File: src/rtl/shl_seq.sv
// ---------------------------------------------------------------------------
// shl_seq: multi-cycle left shifter / rotator.
//   One power-of-two barrel stage per clock; stage k shifts by 2^k when
//   shift-amount bit k is set. Every operation takes SH_W stages regardless
//   of the shift amount, so the result is ready a fixed SH_W cycles after
//   start is accepted.
// Ports:
//   clock  system clock, rising edge
//   clear  synchronous active-high reset, overrides everything
//   start  request, sampled only while idle
//   op     0 = SHL (zero fill), 1 = ROL
//   A      operand
//   B      shift amount (only B[SH_W-1:0] used)
//   busy   operation in progress
//   done   one-cycle completion pulse
//   Z      registered result, held until next completion
//   cout   SHL: last bit shifted out; ROL: Z[0]; 0 when shift amount is 0
// ---------------------------------------------------------------------------
module shl_seq #(
  parameter int SH_W       = 5,
  parameter int DATA_WIDTH = 32
) (
  input  logic                  clock,
  input  logic                  clear,
  input  logic                  start,
  input  logic                  op,
  input  logic [DATA_WIDTH-1:0] A,
  input  logic [DATA_WIDTH-1:0] B,
  output logic                  busy,
  output logic                  done,
  output logic [DATA_WIDTH-1:0] Z,
  output logic                  cout
);

  localparam int KW = (SH_W > 1) ? $clog2(SH_W) : 1;
  localparam logic [SH_W:0] DW_L   = (SH_W+1)'(DATA_WIDTH);
  localparam logic [KW-1:0] K_LAST = KW'(SH_W - 1);

  typedef enum logic {IDLE, RUN} state_t;

  state_t          state_q;
  logic [DATA_WIDTH-1:0] w_q;
  logic [SH_W-1:0] sh_q;
  logic [KW-1:0]   k_q;
  logic            op_q;
  logic            c_q;

  // Upper shift-amount bits are architecturally ignored.
  logic unused_b;
  assign unused_b = ^B[DATA_WIDTH-1:SH_W];

  // Current stage: amt = 2^k. hi holds the bits leaving the top of the word,
  // right-aligned, so hi[0] is the last bit shifted out and hi is also the
  // wrap-around field for ROL.
  logic [SH_W:0]         amt;
  logic [DATA_WIDTH-1:0] hi;
  logic [DATA_WIDTH-1:0] w_d;
  logic                  c_d;

  always_comb begin
    amt = (SH_W+1)'(1) << k_q;
    hi  = w_q >> (DW_L - amt);
    w_d = w_q;
    c_d = c_q;
    if (sh_q[k_q]) begin
      w_d = (w_q << amt) | (op_q ? hi : '0);
      if (!op_q) c_d = hi[0];
    end
  end

  always_ff @(posedge clock) begin
    if (clear) begin
      state_q <= IDLE;
      busy    <= 1'b0;
      done    <= 1'b0;
      Z       <= '0;
      cout    <= 1'b0;
      w_q     <= '0;
      sh_q    <= '0;
      k_q     <= '0;
      op_q    <= 1'b0;
      c_q     <= 1'b0;
    end else begin
      done <= 1'b0;
      case (state_q)
        IDLE: begin
          if (start) begin
            w_q     <= A;
            sh_q    <= B[SH_W-1:0];
            op_q    <= op;
            k_q     <= '0;
            c_q     <= 1'b0;
            busy    <= 1'b1;
            state_q <= RUN;
          end
        end
        RUN: begin
          w_q <= w_d;
          c_q <= c_d;
          k_q <= k_q + 1'b1;
          if (k_q == K_LAST) begin
            Z       <= w_d;
            // ROL with zero shift reports no carry even if bit 0 is set.
            cout    <= op_q ? ((sh_q != '0) & w_d[0]) : c_d;
            done    <= 1'b1;
            busy    <= 1'b0;
            k_q     <= '0;
            state_q <= IDLE;
          end
        end
        default: state_q <= IDLE;
      endcase
    end
  end

endmodule

File: config.mk
export PLATFORM = ihp-sg13g2
export DESIGN_NAME = shl_seq
export DESIGN_NICKNAME = d
export VERILOG_FILES = /design/src/rtl/shl_seq.sv
export SDC_FILE = /design/constraint.sdc
export NUM_CORES = 1
export LEC_CHECK = 0
export BUFFER_PORTS_ARGS = -buffer_cell sg13g2_buf_2
export CORE_MARGIN = 20
export CORE_UTILIZATION = 58
export DETAILED_ROUTE_END_ITERATION = 12
export PLACE_DENSITY = 0.8
export SLEW_MARGIN = 20
export SYNTH_ARGS = -nofsm -noshare
export SYNTH_HDL_FRONTEND = slang
export SYNTH_SLANG_ARGS = --single-unit
File: constraint.sdc
create_clock -name clock -period 1.3 [get_ports clock]
set_input_delay 0.195 -clock clock [delete_from_list [all_inputs] [get_ports clock]]
set_output_delay 0.195 -clock clock [all_outputs]
set_load 0.1 [all_outputs]
* Word level (Yosys, flattened, before mapping)
Index checks and enable logic that the tools add are counted.
Storage, ports and cells: bits in registers 78, input bits 68, output and inout bits 35, word-level logic and storage cells 48
Cells by class: add/subtract/negate cells 2, magnitude comparators 1, eq/ne operators 3, shifts and indexed selects 3, muxes and demuxes 21, bitwise gates (word level) 3, reduce and logical (&&, ||, !) cells 5
Operators with widths (number):
- $mux W32 | 3
- $pmux W32 S2 | 1
- $or A32 B32 Y32 | 1
- $shl A32 B6 Y32 | 1
- $shr A32 B6 Y32 | 1
- $mux W1 | 10
- $mux W3 | 2
- $pmux W1 S2 | 3
- $pmux W3 S2 | 1
- $reduce_and A2 Y1 | 3
- $shl A1 B3 Y6 const A | 1
- $sub A6 B6 Y6 const A | 1
- $reduce_bool A5 Y1 | 1
- $lt A3 B4 Y1 const B | 1
- $add A3 B1 Y3 const B | 1
- $bmux W1 S3 | 1
- $eq A3 B3 Y1 const B | 1
- $ne A2 B1 Y1 const B | 1
- $ne A2 B2 Y1 const B | 1
- $reduce_or A2 Y1 | 1
- $and A1 B1 Y1 | 1
- $not A1 Y1 | 1

* Longest topological paths before layout
Gate-level depths: netlist of the first run.
depth after elaboration 8, gate-level depth with buffers 10, gate-level depth less buffers 7

* Worst setup path after synthesis of the first run
No wires, ideal clock.
path type flip-flop to flip-flop, start register k_q[0], end register w_q[2], setup time 0.139 ns, arrival time 1.077 ns, data required time 1.161 ns, path slack 0.084 ns, stages on the path, launching flop included 11, buffers on the path 5, period minus slack after synthesis 1.216 ns, cells stage by stage dfrbpq_1 -> buf_8 -> nor2b_2 -> nand2_2 -> buf_4 -> and2_1 -> buf_4 -> a21o_1 -> buf_4 -> buf_8 -> a221oi_1
Between the ends: longest elaborated chain between the ends 7, elaborated cells between the ends (all ways) 10, classes of those cells add/sub (1); shift (3); mux (5); bitwise (1)
Ends and longest elaborated chain:
- start: declaration | line 44 | logic [KW-1:0] k_q;
- start signal: assignment | line 100 | k_q <= k_q + 1'b1;
- $shl A1 B3 Y6 | line 61 | amt = (SH_W+1)'(1) << k_q;
- $sub A6 B6 Y6 | line 62 | hi = w_q >> (DW_L - amt);
- $shr A32 B6 Y32 | line 62
- $mux W32 | line 66 | w_d = (w_q << amt) | (op_q ? hi : '0);
- $or A32 B32 Y32 | line 66
- $mux W32 * | line 65 | if (sh_q[k_q]) begin
- $pmux W32 S2 * | line 85 | case (state_q)
- end signal: assignment | line 98 | w_q <= w_d;
- end: declaration | line 42 | logic [DATA_WIDTH-1:0] w_q;
Mark *: on every way between the ends. The rest lies on a longest branch, timed or not. The select of a mux whose other input is x is not followed. A chain may end at the register's enable or synchronous reset.

* Final worst setup path of the first run
start register k_q[1], end register w_q[5]
The elaborated chain is that of the path after synthesis.

==> results.json, run 1 <==
{
  "critical_path.max_stage_delay_ps": 200,
  "grt.total_usage": 0.119,
  "htreeDepth": 4,
  "grt_pass1_wl_um": 41200,
  "antenna_found_initial": 0,
  "yosysUniqueCellTypes": 32,
  "overflow": 0,
  "initialDrtViolationCount": 651,
  "antenna_left": 0,
  "r2r_slack_ps": 0.4,
  "final_util": 0.751,
  "post_drt_wl_per_cell_um": 28.7,
  "fmax_mhz": 769,
  "slew_violations": 0,
  "setup_viol": 0,
  "final-seq-area_sq_um": 3830,
  "clock_latency_ps": 340,
  "hold_path_class": "input pin to flop",
  "path_cells": "mux2_1 -> a22oi_1 -> and2_2 -> buf_4 -> buf_8 -> a221oi_1 -> a221oi_1",
  "final_common_cell": "buf_2",
  "final_cell_mix": "buf_2, o21ai_1, buf_1",
  "cp-end-kind": "flop",
  "initial_core_util": 0.602,
  "crit_buf_inv": 2,
  "multiInputGateArea_sq_um": 5520,
  "r2r_start": "k_q[1]",
  "first_pass_iters": 5,
  "die_y_um": 173,
  "violations": "fanout limit",
  "synth.yosys.warnings": 1,
  "arrival_ps": 1480,
  "fin_skew_ps": 7.10,
  "crit_type": "flop to flop",
  "finalWirelength_um": 27100,
  "drc_errors": 0,
  "numCtsBuffers": 17,
  "row_count": 34,
  "grt_max_degree": 17,
  "fin_area_sq_um": 12800,
  "hold_viol": 0,
  "io_pins": 103,
  "num-nets-final": 1012,
  "yosys_register_bits": 78,
  "crit_top_cell": "a221oi_1",
  "vias_per_cell": 6.84,
  "layout-drive-gt1-share": 0.202,
  "dpl.hpwl_um": 21200,
  "drv_fanout": 1,
  "period_share": 1.00,
  "core_area_sq_um": 17000,
  "cp_max_fo": 5,
  "drv_cap": 0,
  "crit_path_top_delay_cell": "dfrbpq_2",
  "die_area_sq_um": 29900,
  "ys_seq_area_frac": 0.373,
  "tapCellCount": 0,
  "fp.dieW_um": 173,
  "gp_congestion": 0.586,
  "cts_max_path_buffers": 2,
  "clock-sinks": 78,
  "diodes": 0,
  "status": "finished with violations",
  "pwr_density_cell_nw_per_um2": 473,
  "worst_pin_slew_ps": 405,
  "crit_path_start_kind": "flop",
  "synthesis.area_sq_um": 10300,
  "rsz0062_at_grt": "yes",
  "placed_area_sq_um": 12100,
  "cp_top_family": "compound AO/OA/AOI/OAI gates",
  "critPathRequiredTime_ps": 1480,
  "io_buffers": 75,
  "synth.avg_cell_area_sq_um": 14.5,
  "fillers": 755,
  "synth_cells": 705,
  "area_delta_synth_final_pct": 24.8,
  "period_needed_ps": 1300,
  "path_clk_slew_ps": 30,
  "max-slew-margin-rel": 0.838,
  "clockRootBuffer": "buf_4",
  "p_leak_nw": 349,
  "cts_tree": "done",
  "grt_pass1_vias": 6119,
  "num_vias": 6456,
  "crit_start": "k_q[1]",
  "peakVddDrop_v": 0.00668,
  "hold_start": "op"
}
through the flow:
| step | cells | TNS, ps | hold slack (ps) | power [W] | worst slack (ps) |
|---|---|---|---|---|---|
| 2_1_floorplan | 782 | 0 | 285 | 0.00408 | 84.5 |
| 3_3_place_gp | 915 | 0 | 279 | 0.00435 | 36.7 |
| 3_5_place_dp | 915 | -22.9 | 284 | 0.00438 | -22.9 |
| 4_1_cts | 937 | -8.79 | 11.5 | 0.00599 | -8.79 |
| 5_1_grt | 944 | -1070 | 3.49 | 0.00624 | -61.6 |
| 6_report | 944 | 0 | 29.4 | 0.00605 | 0.435 |
where the power goes:
part / internal [W] / switching [W]
clock: 0.000932 / 0.000667
combinational: 0.000433 / 0.000502
sequential: 0.00337 / 0.000139
total: 0.00474 / 0.00131
cells in the mapped netlist, drive strengths merged:
cell / n / share of area
a21o: 10 / 0.012
a21oi: 56 / 0.050
a221oi: 37 / 0.052
a22oi: 19 / 0.020
and2: 13 / 0.012
and3: 7 / 0.0087
and4: 2 / 0.0028
buf: 92 / 0.082
dfrbpq: 78 / 0.37
inv: 30 / 0.016
mux2: 40 / 0.071
mux4: 8 / 0.030
nand2: 49 / 0.035
nand2b: 22 / 0.020
nand3: 48 / 0.042
nor2: 28 / 0.020
nor2b: 14 / 0.013
nor3: 28 / 0.025
nor4: 18 / 0.019
o21ai: 99 / 0.088
or2: 4 / 0.0035
or3: 2 / 0.0025
tiehi: 1 / 0.00071
cell type report:
type	count	share of cell area
multi-input cells	504	0.432
clock buffers	17	0.0306
inverters	30	0.0130
repair buffers	235	0.180
tie cells	78	0.0443
flip-flops and latches	78	0.299
clock inverters	2	0.000851
per-layer routing:
layer | routed length [um] | GRT usage | vias up
Metal5 | 308 | 0.00151 | -
Metal3 | 11100 | 0.180 | 502
Metal4 | 3160 | 0.0142 | 33
Metal2 | 12500 | 0.294 | 2915
Metal1 | - | - | 3006
registers in the layout, summed over array words and instances, names as in the netlist:
register,count
op_q,1
state_q,1
c_q,1
sh_q,5
done,1
w_q,32
Z,32
cout,1
k_q,3
busy,1
tightest hold or removal path: cells and delay by family:
kind | cells | cell delay (ps)
and+or+nand+nor | 1 | 30
AOI/OAI and AO/OA | 1 | 50
buffers and inverters | 1 | 60
kinds of logic after synthesis:
| logic type | share of synthesized area |
|---|---|
| AND/OR/NAND/NOR | 0.205 |
| AO/OA/AOI/OAI | 0.222 |
| buffers and inverters | 0.0988 |
| flip-flops | 0.373 |
| multiplexers | 0.101 |
| other | 0.000708 |
timing repair:
item	in CTS	in global routing
hold buffers	0	0
pin swaps	4	19
setup buffers	3	7
gates resized for setup	4	41
endpoints found under the setup margin	7	62
path summary, 6_finish.rpt:
kind	end	cells past startpoint
setup / recovery	w_q[5]	7
hold / removal	op_q	3
setup reg to reg	w_q[5]	7
hold reg to reg	Z[15]	2
No activity file was read; power rests on OpenSTA's default activity.
==> run 2: changes to the inputs <==
--- a/config.mk
+++ b/config.mk
@@ -7,9 +7,9 @@
 export LEC_CHECK = 0
 export BUFFER_PORTS_ARGS = -buffer_cell sg13g2_buf_2
 export CORE_MARGIN = 20
-export CORE_UTILIZATION = 58
+export CORE_UTILIZATION = 63
 export DETAILED_ROUTE_END_ITERATION = 12
-export PLACE_DENSITY = 0.8
+export PLACE_DENSITY = 0.87
 export SLEW_MARGIN = 20
 export SYNTH_ARGS = -nofsm -noshare
 export SYNTH_HDL_FRONTEND = slang
==> constraint.sdc (replaced) <==
create_clock -name clock -period 1.5 [get_ports clock]
set_input_delay 0.225 -clock clock [delete_from_list [all_inputs] [get_ports clock]]
set_output_delay 0.225 -clock clock [all_outputs]
set_load 0.1 [all_outputs]
==> results.json, run 2 (synthesis gave the netlist of run 1 again) <==
{
  "vias_per_cell": 6.85,
  "final_util": 0.763,
  "peakVddDrop_v": 0.0158,
  "pwr_density_cell_nw_per_um2": 424,
  "violations": "fanout limit",
  "finalWirelength_um": 25800,
  "num-nets-final": 970,
  "r2r_slack_ps": 80,
  "drv_cap": 0,
  "htreeDepth": 4,
  "grt_pass1_vias": 5895,
  "total_power_w": 0.00513,
  "cts_max_path_buffers": 2,
  "path_clk_slew_ps": 30,
  "initial_core_util": 0.646,
  "core_area_sq_um": 15900,
  "period_share": 0.944,
  "antenna_left": 0,
  "setup_viol": 0,
  "wl_metal3_um": 10900,
  "hold_viol": 0,
  "wl_metal4_um": 2720,
  "max-slew-margin-rel": 0.866,
  "final_cell_mix": "buf_2, o21ai_1, buf_1",
  "diodes": 0,
  "grt.total_usage": 0.125,
  "fp.dieW_um": 168,
  "drc_errors": 0,
  "largest_registers": "Z: 32 flops, w_q: 32 flops, sh_q: 5 flops",
  "period_needed_ps": 1420,
  "p_leak_nw": 311,
  "clock_latency_ps": 340,
  "path_cells": "nor2b_2 -> a22oi_1 -> and2_1 -> buf_8 -> buf_1 -> nor4_1 -> nor3_1",
  "metal2Wirelength_um": 12000,
  "hold_start": "B[4]",
  "clockRootBuffer": "buf_4",
  "cts_tree": "done",
  "critPathRequiredTime_ps": 1710,
  "tapCellCount": 0,
  "initialDrtViolationCount": 632,
  "critical_path.max_stage_delay_ps": 260,
  "fmax_mhz": 706,
  "layout-drive-gt1-share": 0.157,
  "crit_path_start_kind": "flop",
  "status": "finished with violations",
  "final_common_cell": "buf_2",
  "r2r_start": "k_q[2]",
  "arrival_ps": 1620,
  "place_inst": 882,
  "cts_hold_buf": 0,
  "grt_max_degree": 17,
  "slew_violations": 0,
  "io_buffers": 75,
  "crit_type": "flop to flop",
  "io_pins": 103,
  "post_drt_wl_per_cell_um": 28.6,
  "area_delta_synth_final_pct": 18.0,
  "antenna_found_initial": 0,
  "dpl.hpwl_um": 20500,
  "first_pass_iters": 5,
  "row_count": 33,
  "overflow": 0,
  "clock-sinks": 78,
  "drv_fanout": 1,
  "crit_start": "k_q[2]",
  "grt_pass1_wl_um": 40000,
  "gp_congestion": 0.537,
  "cp-end-kind": "flop",
  "numCtsBuffers": 17,
  "cp_max_fo": 8,
  "crit_path_top_delay_cell": "dfrbpq_1",
  "finalNonFillerCells": 902,
  "num_vias": 6177,
  "worst_pin_slew_ps": 336,
  "fin_skew_ps": 14.5,
  "die_y_um": 168,
  "die_area_sq_um": 28100,
  "hold_path_class": "input pin to flop"
}
run 2: area by class of cell:
class	instances	area, sq um
Multi-Input combinational cell	504	5420
Sequential cell	78	3820
Fill cell	693	3770
Timing Repair Buffer	193	1720
Tie cell	78	566
Clock buffer	17	392
Inverter	30	167
Clock inverter	2	10.9
run 2: per-layer routing:
layer / GRT usage / share of wire
Metal5: 0.000250 / 0.0055
Metal2: 0.322 / 0.46
Metal4: 0.00811 / 0.11
Metal3: 0.185 / 0.42
run 2: worst paths after layout:
check            end  depth (start not counted)
max reg2reg   w_q[3]                          7
min          sh_q[4]                          3
max           w_q[3]                          7
min reg2reg    Z[10]                          2
run 2: through the flow:
stage          TNS, ps  worst slack, ps  area (sq um)  hold WS [ps]
2_1_floorplan        0              284         10800           285
3_3_place_gp         0              145         11700           279
3_5_place_dp         0             82.2         11700           282
4_1_cts              0             55.8         12100          51.0
5_1_grt          -9.54            -9.54         12100          24.3
6_report             0             83.5         12100          63.8
run 2: repair_timing:
| action | CTS | global route |
|---|---|---|
| gates resized for setup | 0 | 3 |
| setup buffers | 0 | 1 |
| endpoints found under the setup margin | 0 | 13 |
run 2: critical path, delay by kind of cell (launching register included):
kind / cells / cell delay (ps)
buf+inv: 2 / 230
flops: 1 / 260
compound gates: 1 / 160
simple gates: 4 / 630
run 2: power breakdown:
group	internal [W]	total [W]	switching (W)
combinational	0.000315	0.000719	0.000404
sequential	0.00292	0.00304	0.000119
clock	0.000808	0.00136	0.000557
total	0.00405	0.00513	0.00108
==> run 3: changes to the inputs <==
--- a/config.mk
+++ b/config.mk
@@ -5,7 +5,8 @@
 export SDC_FILE = /design/constraint.sdc
 export NUM_CORES = 1
 export LEC_CHECK = 0
-export BUFFER_PORTS_ARGS = -buffer_cell sg13g2_buf_2
+export BUFFER_PORTS_ARGS = -buffer_cell sg13g2_buf_4
+export CAP_MARGIN = 20
 export CORE_MARGIN = 20
 export CORE_UTILIZATION = 63
 export DETAILED_ROUTE_END_ITERATION = 12
==> results.json, run 3 (synthesis gave the netlist of run 1 again) <==
{
  "status": "finished with violations",
  "violations": "fanout limit",
  "final_util": 0.787,
  "max-slew-margin-rel": 0.850,
  "clockRootBuffer": "buf_4",
  "period_needed_ps": 1460,
  "hold_path_class": "input pin to flop",
  "pwr_density_cell_nw_per_um2": 414,
  "row_count": 33,
  "layout-drive-gt1-share": 0.145,
  "tns_ps": 0,
  "core_area_sq_um": 15900,
  "htreeDepth": 4,
  "post_drt_wl_per_cell_um": 28.8,
  "clock-sinks": 78,
  "crit_path_start_kind": "flop",
  "final_common_cell": "o21ai_1",
  "largest_registers": "Z: 32 flops, w_q: 32 flops, sh_q: 5 flops",
  "first_pass_iters": 5,
  "vias_per_cell": 6.96,
  "grt.total_usage": 0.125,
  "critPathRequiredTime_ps": 1720,
  "crit_type": "flop to flop",
  "num-nets-final": 973,
  "drv_fanout": 1,
  "cp-end-kind": "flop",
  "antenna_left": 0,
  "dpl.hpwl_um": 20700,
  "grt_pass1_wl_um": 40600,
  "arrival_ps": 1680,
  "finalWirelength_um": 26100,
  "slew_violations": 0,
  "numCtsBuffers": 17,
  "initialDrtViolationCount": 516,
  "p_leak_nw": 296,
  "final_cell_mix": "o21ai_1, buf_1, tiehi",
  "io_pins": 103,
  "grt_pass1_vias": 5992,
  "initial_core_util": 0.646,
  "die_area_sq_um": 28100,
  "die_y_um": 168,
  "fin_skew_ps": 9.90,
  "cts_tree": "done",
  "tapCellCount": 0,
  "gp_congestion": 0.588,
  "peakVddDrop_v": 0.00807,
  "worst_pin_slew_ps": 376,
  "setup_viol": 0,
  "fp.dieW_um": 168,
  "drc_errors": 0,
  "drv_cap": 0,
  "area_delta_synth_final_pct": 21.7,
  "period_share": 0.975,
  "cts_max_path_buffers": 2,
  "fillers": 673,
  "fmax_mhz": 684,
  "cp_max_fo": 8,
  "diodes": 0,
  "path_clk_slew_ps": 30,
  "antenna_found_initial": 0,
  "num_vias": 6297,
  "grt_max_degree": 17,
  "hold_viol": 0,
  "io_buffers": 75,
  "overflow": 0,
  "rsz0062_at_grt": "no",
  "clock_latency_ps": 340,
  "total_power_w": 0.00517
}
## run 3: stage by stage
stage / hold WS, ps / area [sq um] / setup WS, ps / cells
after floorplan: 285 / 10800 / 284 / 782
after global placement: 283 / 12100 / 131 / 886
after detailed placement: 286 / 12100 / 80.4 / 886
after CTS: 51.2 / 12500 / 63.0 / 905
after global routing: 39.9 / 12500 / 1.07 / 905
final: 61.7 / 12500 / 37.9 / 905
## run 3: power breakdown
part | internal (W) | switching, W | total, W
registers | 0.00292 | 0.000122 | 0.00305
logic | 0.000334 | 0.000402 | 0.000736
clock network | 0.000808 | 0.000576 | 0.00138
## run 3: worst paths after layout
path / slack (ps) / end / start / cells after the start
worst min-delay path: 60 / sh_q[0] / B[0] / 3
worst max register to register: 40 / cout / k_q[1] / 8
worst min register to register: 290 / Z[14] / Z[14] / 2
worst max-delay path: 40 / cout / k_q[1] / 8
## run 3: layout make-up
| cell class | instances | area (sq um) | share of cell area |
|---|---|---|---|
| clock inverters | 2 | 10.9 | 0.000872 |
| tie cells | 78 | 566 | 0.0454 |
| multi-input cells | 504 | 5410 | 0.434 |
| clock buffers | 17 | 392 | 0.0314 |
| repair buffers | 196 | 2110 | 0.169 |
| flip-flops and latches | 78 | 3820 | 0.306 |
| inverters | 30 | 167 | 0.0134 |
## run 3: worst max-delay path: stages, from the launching register on
cell      delay (ps)
dfrbpq_1         210
buf_2            140
buf_8            110
buf_8             80
nor2b_1          210
nand3_1          150
and3_1           180
a221oi_1         160
or3_1            110
## run 3: what timing repair did
item / in CTS / in global routing
resized for setup: 0 / 7
hold buffers: 0 / 0
setup buffers: 0 / 0
setup endpoints to repair: 0 / 34
## run 3: metal layers
| metal | wire [um] | GRT usage |
|---|---|---|
| Metal2 | 12100 | 0.317 |
| Metal3 | 11000 | 0.186 |
| Metal4 | 2820 | 0.0146 |
| Metal5 | 107 | 0 |
